**config.mk**
```make
export PLATFORM = asap7
export DESIGN_NAME = decode_controller
export DESIGN_NICKNAME = d
export VERILOG_FILES = /design/src/rtl/dec_pkg.sv /design/src/rtl/dec_timeout_cnt.sv /design/src/rtl/decode_controller.sv
export SDC_FILE = /design/constraint.sdc
export NUM_CORES = 1
export LEC_CHECK = 0
export BUFFER_PORTS_ARGS = -buffer_cell BUFx3_ASAP7_75t_R
export CORE_ASPECT_RATIO = 1.75
export CORE_MARGIN = 1
export CORE_UTILIZATION = 40
export CORNER = TC
export CTS_BUF_LIST = BUFx16f_ASAP7_75t_R
export DETAILED_ROUTE_END_ITERATION = 16
export PLACE_DENSITY = 0.66
export SLEW_MARGIN = 20
export SYNTH_ARGS = -nofsm -noshare
export SYNTH_HDL_FRONTEND = slang
export SYNTH_SLANG_ARGS = --single-unit
export TNS_END_PERCENT = 5
```
**constraint.sdc**
```tcl
# times in ps, capacitances in fF
create_clock -name clk -period 635 [get_ports clk]
set_clock_uncertainty 5 [all_clocks]
set_input_delay 127 -clock clk [delete_from_list [all_inputs] [get_ports clk]]
set_output_delay 127 -clock clk [all_outputs]
set_load 0.5 [all_outputs]
```
**src/rtl/dec_pkg.sv**
```systemverilog
// Shared definitions for the decode transaction sequencer:
//   state_t    - sequencer states
//   MODE_*     - codeword size codes on the mode input
//   NOF_*      - error-count codes from the syndrome unit
//   SYND_W     - syndrome width
package dec_pkg;

    typedef enum logic [2:0] {
        IDLE      = 3'd0,
        SYND_REQ  = 3'd1,
        SYND_WAIT = 3'd2,
        FIX       = 3'd3,
        DONE      = 3'd4
    } state_t;

    localparam logic [1:0] MODE_SMALL   = 2'b00;
    localparam logic [1:0] MODE_MEDIUM  = 2'b01;
    localparam logic [1:0] MODE_LARGE   = 2'b10;
    localparam logic [1:0] MODE_ILLEGAL = 2'b11;

    localparam logic [1:0] NOF_NONE   = 2'b00;
    localparam logic [1:0] NOF_SINGLE = 2'b01;
    localparam logic [1:0] NOF_MULTI  = 2'b10;

    localparam int SYND_W = 5;

endpackage

```
**src/rtl/dec_timeout_cnt.sv**
```systemverilog
// Syndrome-wait timeout counter.
// Ports:
//   clk, rst  - clock, asynchronous active-low reset
//   clr       - synchronous clear to zero (has priority over en)
//   en        - count up by one
//   tc        - terminal count: count == TIMEOUT-1
module dec_timeout_cnt #(
    parameter int TIMEOUT = 64,
    parameter int TO_W    = 7
) (
    input  logic clk,
    input  logic rst,
    input  logic clr,
    input  logic en,
    output logic tc
);

    logic [TO_W-1:0] count;

    always_ff @(posedge clk or negedge rst) begin
        if (!rst) begin
            count <= '0;
        end else if (clr) begin
            count <= '0;
        end else if (en) begin
            count <= count + 1'b1;
        end
    end

    assign tc = (count == TO_W'(TIMEOUT - 1));

endmodule

```
**src/rtl/decode_controller.sv**
```systemverilog
// Sequencer for one decode transaction: latch codeword, request a syndrome,
// wait (with timeout), present the result to the error-fix stage for one
// cycle, then pulse done with the saturated error classification.
// Ports:
//   clk, rst                      - clock, asynchronous active-low reset
//   start, mode, cw_in            - transaction request (sampled in IDLE)
//   busy                          - state != IDLE
//   synd_req, synd_cw             - request/codeword to the syndrome unit
//   synd_valid, synd_s, synd_nof  - syndrome unit result
//   fix_s, fix_nof, fix_small,
//   fix_medium, fix_data          - operands for the error-fix stage
//   done, nof_out                 - completion pulse and classification
//   err_timeout, err_mode         - error pulses
//
// state     | meaning
// IDLE      | waiting for start
// SYND_REQ  | pulse synd_req, clear timeout counter
// SYND_WAIT | waiting for synd_valid or timeout
// FIX       | fix_* stable while error-fix stage registers
// DONE      | pulse done with nof_out
module decode_controller
    import dec_pkg::*;
#(
    parameter int DATA_WIDTH = 32,
    parameter int TIMEOUT    = 64,
    parameter int TO_W       = 7
) (
    input  logic                  clk,
    input  logic                  rst,
    input  logic                  start,
    input  logic [1:0]            mode,
    input  logic [DATA_WIDTH-1:0] cw_in,
    output logic                  busy,
    output logic                  synd_req,
    output logic [DATA_WIDTH-1:0] synd_cw,
    input  logic                  synd_valid,
    input  logic [SYND_W-1:0]     synd_s,
    input  logic [1:0]            synd_nof,
    output logic [SYND_W-1:0]     fix_s,
    output logic [1:0]            fix_nof,
    output logic                  fix_small,
    output logic                  fix_medium,
    output logic [DATA_WIDTH-1:0] fix_data,
    output logic                  done,
    output logic [1:0]            nof_out,
    output logic                  err_timeout,
    output logic                  err_mode
);

    state_t     state;
    logic [1:0] mode_q;
    logic       cnt_clr;
    logic       cnt_en;
    logic       cnt_tc;

    // Counter runs only on wait cycles without a result, so valid on the
    // terminal cycle wins over the timeout.
    assign cnt_clr = (state == SYND_REQ);
    assign cnt_en  = (state == SYND_WAIT) && !synd_valid;

    dec_timeout_cnt #(
        .TIMEOUT (TIMEOUT),
        .TO_W    (TO_W)
    ) u_timeout_cnt (
        .clk (clk),
        .rst (rst),
        .clr (cnt_clr),
        .en  (cnt_en),
        .tc  (cnt_tc)
    );

    always_ff @(posedge clk or negedge rst) begin
        if (!rst) begin
            state       <= IDLE;
            mode_q      <= MODE_SMALL;
            busy        <= 1'b0;
            synd_req    <= 1'b0;
            synd_cw     <= '0;
            fix_s       <= '0;
            fix_nof     <= NOF_NONE;
            fix_small   <= 1'b0;
            fix_medium  <= 1'b0;
            fix_data    <= '0;
            done        <= 1'b0;
            nof_out     <= NOF_NONE;
            err_timeout <= 1'b0;
            err_mode    <= 1'b0;
        end else begin
            synd_req    <= 1'b0;
            done        <= 1'b0;
            err_timeout <= 1'b0;
            err_mode    <= 1'b0;
            case (state)
                IDLE: begin
                    if (start) begin
                        if (mode == MODE_ILLEGAL) begin
                            err_mode <= 1'b1;
                        end else begin
                            mode_q   <= mode;
                            synd_cw  <= cw_in;
                            fix_data <= cw_in;
                            busy     <= 1'b1;
                            state    <= SYND_REQ;
                        end
                    end
                end
                SYND_REQ: begin
                    synd_req <= 1'b1;
                    state    <= SYND_WAIT;
                end
                SYND_WAIT: begin
                    if (synd_valid) begin
                        fix_s      <= synd_s;
                        fix_nof    <= synd_nof;
                        fix_small  <= (mode_q == MODE_SMALL);
                        fix_medium <= (mode_q == MODE_MEDIUM);
                        state      <= FIX;
                    end else if (cnt_tc) begin
                        err_timeout <= 1'b1;
                        busy        <= 1'b0;
                        state       <= IDLE;
                    end
                end
                FIX: begin
                    state <= DONE;
                end
                DONE: begin
                    done    <= 1'b1;
                    nof_out <= (fix_nof == 2'b11) ? NOF_MULTI : fix_nof;
                    busy    <= 1'b0;
                    state   <= IDLE;
                end
                default: begin
                    busy  <= 1'b0;
                    state <= IDLE;
                end
            endcase
        end
    end

endmodule

```
# [Word level (Yosys, flattened, before mapping)]
# Cells that the tools add are included.
[classes] n_eq_ne=13 n_bitwise=2 muxes=21 reduce_logical=10 n_addsub=1
[op_table] cell="$mux 7" count=2
[op_table] cell="$mux 1" count=12
[op_table] cell="$mux 3" count=4
[op_table] cell="$pmux 3 s4" count=1
[op_table] cell="$ne 2x2->1 const B" count=4
[op_table] cell="$add 7x1->7 const B" count=1
[op_table] cell="$eq 7x6->1 const B" count=1
[op_table] cell="$eq 3x2->1 const B" count=2
[op_table] cell="$reduce_and 3->1" count=2
[op_table] cell="$reduce_and 5->1" count=1
[op_table] cell="$eq 2x2->1 const B" count=2
[op_table] cell="$eq 3x1->1 const B" count=1
[op_table] cell="$eq 3x3->1 const B" count=1
[op_table] cell="$logic_not 3->1" count=1
[op_table] cell="$ne 3x3->1 const B" count=1
[op_table] cell="$pmux 1 s3" count=1
[op_table] cell="$eq 2x1->1 const B" count=1
[op_table] cell="$logic_not 2->1" count=1
[op_table] cell="$mux 2" count=1
[op_table] cell="$not 1->1" count=2
[op_table] cell="$reduce_and 2->1" count=1
[op_table] cell="$reduce_bool 2->1" count=1
[op_table] cell="$reduce_or 2->1" count=1
[op_table] cell="$logic_and 1x1->1" count=1
[op_table] cell="$logic_not 1->1" count=1
[totals] elab_cells=61 output_inout_bits=80 register_bits=60

# [Longest topological paths before layout]
# Gate-level depths: netlist (run 1).
[depth] word_depth=4 ltp_mapped=5

# [Modules after synthesis]
# From an unflattened synthesis (run 1), not the netlist that was laid out.
[hier_totals] hier_cells=311 area_unflattened_um2=44.148
[by_module_without_submodules] module="decode_controller" seq_area_each_um2=20.091 instances=1 area_each_um2=37.441 cells_each=269
[by_module_without_submodules] module="dec_timeout_cnt" seq_area_each_um2=2.654 instances=1 area_each_um2=6.707 cells_each=42

# [Worst setup path after synthesis (run 1)]
# No wires, ideal clock.
[synth_timing] path_type="input to register" startpoint="in synd_valid" endpoint="reg fix_small" cell_stages=4 required_time_ps=611.4 setup_time_ps=18.6 setup_slack_ps=363.7 t_arrival_ps=247.7 path_cell_list="AND4x1 -> BUFx2 -> AND3x1 -> OR2x2"
[synth_between] elab_chain_cells=1
[synth_lines] element="start, declared" line="decode_controller.sv:36" source="input logic synd_valid,"
[synth_lines] element="$reduce_and 2->1 (no source line)"
[synth_lines] element="end signal, assigned" line="decode_controller.sv:115" source="fix_small <= (mode_q == MODE_SMALL);"
[synth_lines] element="end, declared" line="decode_controller.sv:41" source="output logic fix_small,"
# No other way between the ends.
# A chain may end at the register's enable or synchronous reset.

# [Worst setup path in the final report (run 1)]
[layout_timing] startpoint="reg state[1]" endpoint="reg fix_data[9]"
[layout_between] elab_chain_cells=2
[layout_lines] element="start, declared" line="decode_controller.sv:50" source="state_t state;"
[layout_lines] element="start signal, assigned" line="decode_controller.sv:74" source="state <= IDLE;"
[layout_lines] element="start signal, assigned" line="decode_controller.sv:103" source="state <= SYND_REQ;"
[layout_lines] element="start signal, assigned" line="decode_controller.sv:109" source="state <= SYND_WAIT;"
[layout_lines] element="$logic_not 3->1" line="decode_controller.sv:93" source="case (state)"
[layout_lines] element="$reduce_and 3->1 (no source line)"
[layout_lines] element="end signal, assigned" line="decode_controller.sv:101" source="fix_data <= cw_in;"
[layout_lines] element="end, declared" line="decode_controller.sv:43" source="output logic [DATA_WIDTH-1:0] fix_data,"
# No other way between the ends.

==> results of run 1 <==
==> routing by layer <==
metal | part of all wire (%) | vias to the layer above
M2 | 30 | 1582
M7 | 0 | -
M6 | 0 | 0
M5 | 9.1 | 0
M3 | 50 | 222
M4 | 11 | 90
M1 | - | 1147
==> critical path: stages, from the launching register on <==
cell,delay [ps]
DFFASRHQNx1_ASAP7_75t_R,79
AND3x1_ASAP7_75t_R,43
AND2x4_ASAP7_75t_R,44
NAND2x1_ASAP7_75t_R,116
OA21x2_ASAP7_75t_R,50
==> per-stage QoR <==
step | setup slack (ps) | cells
final | 267 | 548
after global routing | 258 | 548
after CTS | 272 | 548
after detailed placement | 233 | 533
after global placement | 239 | 533
after floorplan | 364 | 354
==> state kept, by name, indices dropped and copies added, names as in the netlist <==
register / count
u_timeout_cnt.count: 7
state: 3
fix_nof: 2
err_timeout: 1
synd_req: 1
fix_small: 1
err_mode: 1
nof_out: 2
mode_q: 2
fix_data: 32
busy: 1
fix_medium: 1
fix_s: 5
done: 1
==> cells in the final DEF, fill, tap and decap left out, types with 2 or more instances in the layout <==
| cell type | instances |
|---|---|
| INVx1_ASAP7_75t_R | 58 |
| NAND2x1_ASAP7_75t_R | 7 |
| OAI21x1_ASAP7_75t_R | 7 |
| TIEHIx1_ASAP7_75t_R | 60 |
| DFFASRHQNx1_ASAP7_75t_R | 60 |
| BUFx3_ASAP7_75t_R | 125 |
| OA21x2_ASAP7_75t_R | 8 |
| BUFx16f_ASAP7_75t_R | 9 |
| AND2x2_ASAP7_75t_R | 3 |
| XOR2x2_ASAP7_75t_R | 3 |
| OR3x1_ASAP7_75t_R | 6 |
| AO221x1_ASAP7_75t_R | 2 |
| INVx2_ASAP7_75t_R | 3 |
| AND3x1_ASAP7_75t_R | 38 |
| AO21x1_ASAP7_75t_R | 39 |
| OR2x2_ASAP7_75t_R | 2 |
| NOR2x1_ASAP7_75t_R | 11 |
==> layout make-up <==
cell class / count / area, sq um / share of cell area (%)
Tap cell: 98 / 2.86 / 4.98
Clock inverter: 6 / 0.335 / 0.584
Tie cell: 60 / 2.62 / 4.57
Multi-Input combinational cell: 134 / 12.6 / 21.9
Timing Repair Buffer: 125 / 10.9 / 19.0
Sequential cell: 60 / 22.7 / 39.6
Clock buffer: 9 / 2.89 / 5.03
Inverter: 56 / 2.45 / 4.27
==> path summary, 6_finish.rpt <==
check / end / slack (ps) / cells past startpoint
min in group asynchronous: fix_data[26] / 101 / 1
max: fix_data[9] / 267 / 4
max reg2reg: fix_data[9] / 267 / 4
min reg2reg: u_timeout_cnt.count[3] / 66 / 2
min: u_timeout_cnt.count[3] / 66 / 2
max in group asynchronous: fix_s[2] / 477 / 1
==> cell families after synthesis <==
logic type	Yosys count	synth area share, %
compound gates	58	13.4
xor+xnor	3	1.16
buf+inv	100	14.3
flops	60	55.1
other cells	1	0.106
simple gates	73	15.9
==> power by group through the flow <==
stage	logic (uW)	clock network (uW)	registers, uW
after floorplan	165	0	193
after global placement	252	0	196
after detailed placement	255	0	196
after CTS	256	150	195
after global routing	267	154	197
final	253	149	195
==> reports/results.txt, run 1 <==
The mapped netlist covers 41.3 sq um. The placed instances occupy a cell area of 54.2 sq um. CTS placed an instance of BUFx16f_ASAP7_75t_R at the clock tree root.

Summed over its instances, the top area cell type makes up 55.1% of the synthesized netlist area. The die width is 9.68 microns. The analysis attributes to net switching a power of 180 uW. Number of buffers added to fix hold violations after cts: 0. The post-route minimum period is 368 ps, and the final routed wire length divided by cell count is 1.62 microns. The level count of the clock H-tree was 3; the area enclosed by the die boundary was 149 sq um.

Final net count: 491. After detailed routing, the M4 layer carries 95 microns of wire. Buffers inserted during clock tree synthesis total 9. Of the total power, combinational logic draws 42.4%.

The average footprint of a synthesized cell works out to 0.140 sq um. The M3 wirelength from detailed routing is 446 microns, and the power per standard cell area is 10400 nW/um^2. The final cycle utilization of the critical path was 58.0%; the post-route DRC violation count was 0. The clock drives 60 sinks. Synthesis handed over a netlist of 295 instances. The min-delay analysis places its worst path in the category flip-flop to flip-flop.

The dominant cell by count in the synthesized netlist is DFFASRHQNx1_ASAP7_75t_R. The startpoint identified for the worst register-to-register timing path is state[1]. The largest buffer count on any clock path is 2, and the area growth from synthesis to layout is 39.0%. The routed layout has 3041 vias. TritonCTS built the clock tree.

Across the run, the number of max-cap violations was 0. The tools report the origin of the worst setup path as state[1]. The count of nets left with antenna violations once routing finished came out at 0. The floorplan step defined a core boundary enclosing 101 sq um. The tools report the power share of the clock group as 25.0%. In this run the core area contains 49 standard-cell rows.

The biggest area contributor in the post-synthesis netlist is DFFASRHQNx1_ASAP7_75t_R. Cells with a size suffix above 1 make up 35.1% of the layout. Based on the critical path, the design can be clocked at up to 2710 MHz. The run gives 0 as the max-slew violation total from the final report. The first global-routing pass estimated 1.42 mm of wire. The hold path startpoint was u_timeout_cnt.count[3]. The congestion estimate from routability-driven global placement came to 0.544. Setup violations remaining at the end of the flow were counted as 0.

The initial standard-cell utilization of the core was 41.0%. The most instantiated flip-flop cell in the synthesis netlist was DFFASRHQNx1_ASAP7_75t_R. After synthesis, the share of flip-flops with an asynchronous set or reset is 100%. The worst supply voltage drop on vdd was 3.14 mV; the boundary pin count was 125. The tools report the post-cts resize count as 0. Entering global routing, the biggest net connects 61 pins.

The run gives 25 as the count of cell types in the netlist. Buffers placed on the I/O ports in this run total 124. The first detailed-routing pass took 3 iterations.

The internal portion of the total power is 416 uW. STA puts the critical path data arrival time at 388 ps. The total wire length after detailed routing is 886 microns.

Summed over all cells, the static leakage comes to 0.0416 uW. For this run, the total global-route usage over all layers was measured as 7.63%. Registers are responsible for 32.6% of the overall power.

The flow ran to the end, and the final reports show no timing, DRC or antenna violations. The tightest hold path in the finished design has a slack of 66.5 ps. For the total of fill cells in the finished design, the log shows 547. Counting instances in the post-synthesis netlist gives the leading cell types as DFFASRHQNx1_ASAP7_75t_R (60), INVx1_ASAP7_75t_R (56), AO21x1_ASAP7_75t_R (39), AND3x1_ASAP7_75t_R (38), BUFx2_ASAP7_75t_R (38). Number of violations reported at the end of detailed-routing iteration 0: 77.

Detailed placement finished with a half-perimeter wire length of 674 microns. The most crowded layer after global routing was M3. The tools report the number of global-route vias before repair as 2978. The tools report the endpoint kind of the worst setup timing path as a flip-flop. The run gives 55.1% as the share of the yosys chip area belonging to registers. For the setup TNS, the log shows 0 ps. The final hold violation count is 0.

The critical path is of the flip-flop to flip-flop type. Headroom to the max-slew limit came out at 30.8%. The mean number of vias per cell was 5.55. Floorplan die height: 15.4 microns.

The warning count from the yosys run came out at 1. In this run the worst path has a maximum fanout of 33. The proportion of total power due to net switching is 30.2%.

The design draws 596 uW. After detailed routing, the wire length on M2 is 263 microns. The tools report the clock latency on the worst-skew pair as 47 ps.

STA puts the critical path data required time at 654 ps. Setup repair after global routing left no endpoint under its margin. For this run, the share of the core covered by cells in the final layout is 57.0%. The count of inserted antenna diode cells was 0; the M3 global-route usage was 15.1%. The slew of the pin with the lowest slew margin is 221 ps, and the number of flip-flops and latches in the synthesized netlist is 60. Clock-pin slew was measured on the worst setup and hold paths at 9 ps. STA classifies the critical path startpoint as a flip-flop. The total overflow left after global routing is 0. For this run, global-route usage on M2 was measured as 13.9%. The final design instance area without fill was 57.4 sq um; the post-CTS repair timing setup buffer count was 0. Yosys attributes the largest share of cell area to DFFASRHQNx1_ASAP7_75t_R (55%), AO21x1_ASAP7_75t_R (8.3%), AND3x1_ASAP7_75t_R (8.0%).

Global routing consumed, on the M4 layer, 3.75% of the routing resources.
Note: power is estimated with default switching activity, not from simulation.
==> inputs of run 2 (changes only) <==
--- a/config.mk
+++ b/config.mk
@@ -12,7 +12,7 @@
 export CORNER = TC
 export CTS_BUF_LIST = BUFx16f_ASAP7_75t_R
 export DETAILED_ROUTE_END_ITERATION = 16
-export PLACE_DENSITY = 0.66
+export PLACE_DENSITY = 0.68
 export SLEW_MARGIN = 20
 export SYNTH_ARGS = -nofsm -noshare
 export SYNTH_HDL_FRONTEND = slang
==> constraint.sdc (replaced) <==
# times in ps, capacitances in fF
create_clock -name clk -period 300 [get_ports clk]
set_clock_uncertainty 5 [all_clocks]
set_input_delay 60 -clock clk [delete_from_list [all_inputs] [get_ports clk]]
set_output_delay 60 -clock clk [all_outputs]
set_load 0.5 [all_outputs]
==> run 2 against run 1 <==
Net effect: global-route usage rose by 0.11 points; non-clock buffer count up 4; utilization is 0.42 points higher; sequential share of layout area down 0.29 points; routed wire length increased by 1.0%; critical path depth grew 1; cell count grew 0.55%; critical endpoint is now fix_data[28]; largest power group unchanged.
==> reports/results.txt, run 2 (synthesis results as in run 1) <==
The flow ran to the end, and the final reports show no timing, DRC or antenna violations. The worst setup path is captured at a flip-flop. The footprint of the multi-input gates came out at 12.6 sq um. In the final layout, the registers with the most flip-flops are fix_data x32, u_timeout_cnt.count x7, fix_s x5. For this run, the detailed router's first-pass iteration total came to 3.

The cell internal power dissipation was 888 uW; the fraction of layout instances using a drive strength above 1 was 35.8%. The worst hold path passes through 2 cells. Static timing analysis puts the maximum clock frequency at 3770 MHz. The register with the most flip-flops in the final layout is fix_data.

The run gives 0 ps as the setup TNS. The clock network is responsible for 24.7% of the overall power. Across all register-to-register paths, the minimum setup slack is 35 ps. From left edge to right edge, the die measures 9.68 microns. The post-route DRC violation count was 0; the level count of the clock H-tree was 3. Boundary pin count: 125.

The tree built by TritonCTS fans out to 60 sinks. VDD sags by at most 5.62 mV. The remaining number of nets flagged by the antenna check after routing was 0. Power comes to 1270 uW. In the layout the commonest cells are BUFx3_ASAP7_75t_R (127), DFFASRHQNx1_ASAP7_75t_R (60), TIEHIx1_ASAP7_75t_R (60). The area growth from synthesis to layout was 40.1%. The total of fill cells in the finished design is 562, and the wire length of the first global-routing pass is 1.45 mm. The clock latency on the worst-skew pair was 47 ps; the reported max-cap violation count was 0. At the end of routability-driven placement, the weighted congestion stood at 0.563.

In this run the static leakage power is 0.0425 uW. For the count of inserted antenna diode cells, the log shows 0. The worst hold path terminates at fix_nof[1]. In this run, flip-flops and latches consume 32.4% of the power.

TritonCTS built the clock tree. Total CTS buffers: 9. Largest net degree at the start of global routing: 61. The area enclosed by the die boundary was 149 sq um.

The worst setup path is launched from a flip-flop. In the final layout, flip-flops and latches occupy 22.7 sq um. Using the TritonRoute via totals, the vias-per-cell ratio works out to 5.59.

In this run the critical register-to-register path is launched from state[2]. For this design, the CTS-stage hold fixing added 0 buffers. The tools report the number of global-route vias before repair as 3056. Gates resized during post-CTS repair numbered 0.

Counting tap cells, the placed design contains a total of 537 instances. On the final layout, the worst hold slack is 29.5 ps. The classification of the worst setup path is flip-flop to flip-flop. The net count of the finished layout is 495.

In this run the power density over the cells is 22000 nW/um^2. Capture point of the worst reg-to-reg path: fix_data[28]. Measured against its own limit, the worst slew margin works out to 40.4%. Buffers placed on the I/O ports in this run total 124. The tools report the overall via count from detail_route as 3079. The cell sitting at the root of the clock tree is a BUFx16f_ASAP7_75t_R. The total global routing overflow came out at 0.

Leaving out fill and tap cells, the most frequent cell in the layout is BUFx3_ASAP7_75t_R. After legalization and detailed placement, the total HPWL measured 693 microns. The routed design has 895 microns of wire.

The initialized floorplan defines 49 standard-cell rows. The slew of the pin with the lowest slew margin is 191 ps. Setup repair after global routing left no endpoint under its margin. Critical path data required time: 322 ps. In this run the deepest clock path goes through 2 buffers.

In the finished design, the share of the clock period the worst path needs comes to 88.4%. Data arrives at the worst endpoint at 287 ps. The post-CTS repair timing setup buffer count is 0, and the proportion of total power due to net switching is 30.1%. Once layout is complete, the cells apart from fillers number 551.

In this run, the number of DRC markers left after iteration 0 of detailed routing was 69. Along the worst path, the maximum fanout reaches 33. The tools report the final core utilization as 57.4%. The clock slew seen by the registers of the worst setup and hold paths was 9 ps; the standard cell core area was 101 sq um. For the final hold violation count, the log shows 0. The hold path startpoint was synd_nof[1]. After detailed routing, the average wire length per cell comes to 1.62 microns. The post-route minimum period came out at 265 ps. The combinational group share of total power was 42.9%; the depth of the worst register-to-register path was 5.

The floorplan die height came out at 15.4 microns. The max-slew violation total from the final report was 0; the number of flip-flops under the largest register name was 32. The min-delay analysis places its worst path in the category input port to flip-flop.

Switching power of the nets: 382 uW. Global routing used 7.74% of the available tracks across all layers. The run gives 0 as the final setup violation count. The initial standard-cell utilization of the core was 41.0%.
-- run 2: cell types whose count changed in the layout (fill, tap and decap cells not counted), sizes merged --
cell	before	now
INV	62	61
BUF	134	138
-- run 2: how the worst max path moves through the flow --
stage,start,to,slack (ps),cells after the start
after global routing,state[2],fix_data[28],24,5
after global placement,state[1],fix_data[28],40,5
after detailed placement,state[2],fix_data[5],38,5
after CTS,state[2],fix_data[9],34,5
final,state[2],fix_data[28],35,5
after floorplan,u_timeout_cnt.count[0],u_timeout_cnt.count[4],54,4
-- run 2: cell type report --
type | instances | share of cell area (%)
inverter | 56 | 4.23
tie | 60 | 4.54
tap | 98 | 4.94
multi-input combinational | 134 | 21.8
timing repair buffer | 129 | 19.7
clock buffer | 9 | 4.99
sequential | 60 | 39.3
clock inverter | 5 | 0.504
-- run 2: metrics by stage --
step | instance area (sq um) | setup WS, ps
2_1_floorplan | 43.9 | 53.8
3_3_place_gp | 54.7 | 40.4
3_5_place_dp | 54.7 | 38.3
4_1_cts | 57.9 | 34.1
5_1_grt | 57.9 | 24.1
6_report | 57.9 | 34.7
-- run 2: critical path, stage by stage, from the launching register on --
cell and delay, ps:
DFFASRHQNx1_ASAP7_75t_R 77, AND3x1_ASAP7_75t_R 32, AND2x4_ASAP7_75t_R 36, NAND2x1_ASAP7_75t_R 26, BUFx6f_ASAP7_75t_R 35, OA21x2_ASAP7_75t_R 29
-- run 2: power groups by stage --
stage | logic (uW) | registers [uW] | clock network (uW)
global placement | 543 | 414 | 0
detailed placement | 548 | 416 | 0
floorplan | 349 | 408 | 0
CTS | 551 | 413 | 317
finish | 544 | 412 | 314
global route | 576 | 419 | 325
-- run 2: per-layer routing --
layer	routed length (microns)	track usage [%]
M3	446	15.4
M4	103	4.09
M2	263	13.8
M6	0	0
M7	0	0
M5	82	4.89
==> inputs of run 3 (changes only) <==
--- a/config.mk
+++ b/config.mk
@@ -6,13 +6,15 @@
 export NUM_CORES = 1
 export LEC_CHECK = 0
 export BUFFER_PORTS_ARGS = -buffer_cell BUFx3_ASAP7_75t_R
+export CELL_PAD_IN_SITES_DETAIL_PLACEMENT = 1
+export CELL_PAD_IN_SITES_GLOBAL_PLACEMENT = 1
 export CORE_ASPECT_RATIO = 1.75
 export CORE_MARGIN = 1
-export CORE_UTILIZATION = 40
+export CORE_UTILIZATION = 35
 export CORNER = TC
 export CTS_BUF_LIST = BUFx16f_ASAP7_75t_R
 export DETAILED_ROUTE_END_ITERATION = 16
-export PLACE_DENSITY = 0.68
+export PLACE_DENSITY = 0.76
 export SLEW_MARGIN = 20
 export SYNTH_ARGS = -nofsm -noshare
 export SYNTH_HDL_FRONTEND = slang
==> run 3 against run 2 <==
Net effect: utilization shrank 6.6 points; routed wire length up 11%; total power up 0.95%; sequential share of layout area is 0.25 points lower; hold slack worse by 0.76 ps; via count up 0.62%; clock power increased by 3%; cell count grew 1.8%; maximum frequency decreased by 3.7%; sequential power hardly changed; non-clock buffer count increased by 2; first-iteration DRC count down 43%; critical path type unchanged; critical endpoint unchanged.
==> reports/results.txt, run 3 (synthesis results as in run 1) <==
Worst setup slack before clock tree synthesis: 32.2 ps. The destination of the critical timing path is fix_data[28]. The critical path starts at state[2]. The initial utilization of the core area, before any placement, comes to 36.1%. The tools report the sort of element at the start of the critical path as a flip-flop. In this run the tightest slew margin relative to its limit is 36.0%. The register with the most flip-flops in the layout has 32 of them. The leakage power total came out at 0.0426 uW.

After layout, the worst path uses 91.8% of the clock period. Entering global routing, the biggest net connects 61 pins. Dividing total power by cell area gives a power density of 22000 nW/um^2. The M4 routed wirelength is 91 microns. The standard cell core area was 114 sq um; the area enclosed by the die boundary was 167 sq um. The count of nets left with antenna violations once routing finished came out at 0.

On the final layout, the worst hold slack is 28.8 ps. The worst register-to-register path begins at state[2]. TritonCTS built the clock tree.

The top cell types in the final layout, fill and taps aside, are BUFx3_ASAP7_75t_R (131), DFFASRHQNx1_ASAP7_75t_R (60), TIEHIx1_ASAP7_75t_R (60). After routing, the total negative slack on setup checks comes to 0 ps. Leaving out fill and tap cells, the most frequent cell in the layout is BUFx3_ASAP7_75t_R.

After detailed routing, the total wire length is 991 microns. The net count of the finished layout is 497. In the final layout, the registers with the most flip-flops are fix_data x32, u_timeout_cnt.count x7, fix_s x5. For the final hold violation count, the log shows 0.

For this block, the initial DRC count from the detailed router was 39. On the worst path, the slowest cell contributes a delay of 77 ps. The clock root buffer master was BUFx16f_ASAP7_75t_R. CTS built an H-tree with a depth of 3. The M3 wirelength from detailed routing is 508 microns. In this run the number of cells on the critical path is 5. The post-cts resize count is 0, and the fraction of layout instances using a drive strength above 1 is 36.3%.

Along the worst path, the maximum fanout reaches 33. The tool flagged a number of max-cap violations equal to 0. In this run the worst hold path is classified as input port to flip-flop. Global routing finished with a remaining overflow of 0.

The number of antenna diodes in the final layout is 0. The total clock sinks was 60; the max-slew violation total from the final report was 0. The endpoint kind of the worst setup timing path was a flip-flop. The detailed-routing iteration count for the pre-antenna-repair pass was 2. Setup repair after global routing left no endpoint under its margin. The cell family contributing the most delay on the critical path is simple AND/OR/NAND/NOR gates.

Setup violations remaining at the end of the flow were counted as 0. Highest-delay cell along the critical path: DFFASRHQNx1_ASAP7_75t_R. The first global-routing pass estimated 1.53 mm of wire.

Setup slack on the critical path of the routed design comes to 24.6 ps. At the end of the flow the core is filled with cells to 50.9%. The flow ran to the end, and the final reports show no timing, DRC or antenna violations. The final routed wire length divided by cell count came out at 1.77 microns. The number of hold buffers added after CTS was 0. The global placement routability congestion is 0.524.

The critical path goes through AND3x1 -> AND2x4 -> NAND2x1 -> BUFx3 -> OA21x2. The critical path data arrival time is 297 ps, and the total buffers and inverters traversed by the critical path is 1. The worst register-to-register path has a depth of 5.

The number of buffers inserted by port buffering came out at 124. In this run the count of I/O pins placed on the die edge is 125. The half-perimeter wire length after placement was 772 microns; the total of fill cells in the finished design was 798. For this run, design rule violations remaining after detail routing come to 0.

In the final routing, the length of wire on M2 measures 295 microns. After layout, the design draws a total of 1280 uW. Static timing analysis puts the maximum clock frequency at 3630 MHz. Global routing used 7.48% of the available tracks.

The worst supply voltage drop on vdd was 4.66 mV; the total CTS buffers was 9. In the routed layout, each cell is associated on average with a via count of 5.52. From synthesis to final layout, the design area changed by 40.9%. The slew of the pin with the lowest slew margin came out at 205 ps.

The worst register-to-register path ends at fix_data[28]. The classification of the worst setup path was flip-flop to flip-flop. The post-CTS repair timing setup buffer count was 0; the reg2reg setup slack was 25 ps.

The clock slew seen by the registers of the worst setup and hold paths is 10 ps, and the number of global-route vias before repair is 3145. Subtracting the final worst setup slack from the clock period gives 275 ps. The number of core rows is 52, and the critical path data required time is 322 ps. Register bank with the most flops: fix_data. The floorplan die height is 16.4 microns.

The die width was 10.2 microns; the clock latency on the worst-skew pair was 47 ps. The run gives 3098 as the overall via count from detail_route. The tools report the largest buffer count on any clock path as 2.
## run 3: cell types whose count changed in the layout (fill, tap and decap cells not counted), sizes merged
cell,before,now
INV,61,63
BUF,138,140
## run 3: final cells by class
class,count,area (sq um),share of cell area (%)
Timing Repair Buffer,131,11.5,19.7
Sequential cell,60,22.7,39.1
Multi-Input combinational cell,134,12.6,21.6
Inverter,56,2.45,4.21
Tap cell,104,3.03,5.21
Clock buffer,9,2.89,4.96
Tie cell,60,2.62,4.51
Clock inverter,7,0.423,0.726
## run 3: routing by layer
layer	track usage, %	vias to the layer above	share of wire (%)
M7	0	-	0
M4	2.80	88	9.2
M1	-	1160	-
M6	0	0	0
M3	15.5	202	51
M5	4.98	0	9.6
M2	13.5	1648	30
## run 3: metrics by stage
| stage | area (sq um) | std cells |
|---|---|---|
| after detailed placement | 54.9 | 545 |
| after global routing | 58.2 | 561 |
| final | 58.2 | 561 |
| after global placement | 54.9 | 545 |
| after CTS | 58.2 | 561 |
| after floorplan | 43.9 | 354 |
## run 3: worst min-delay path by stage
stage	cells after the start	end	slack [ps]	startpoint
floorplan	0	busy	34	rst
global placement	2	u_timeout_cnt.count[3]	67	u_timeout_cnt.count[3]
detailed placement	2	u_timeout_cnt.count[3]	67	u_timeout_cnt.count[3]
CTS	2	fix_s[3]	27	synd_s[3]
global route	2	fix_s[0]	27	synd_s[0]
finish	2	fix_s[3]	29	synd_s[3]
## run 3: report_power, final
group          internal, uW  switching, uW  total (uW)
clock                   211            111         322
combinational           320            228         548
sequential              360           52.3         412
total                   890            392        1280
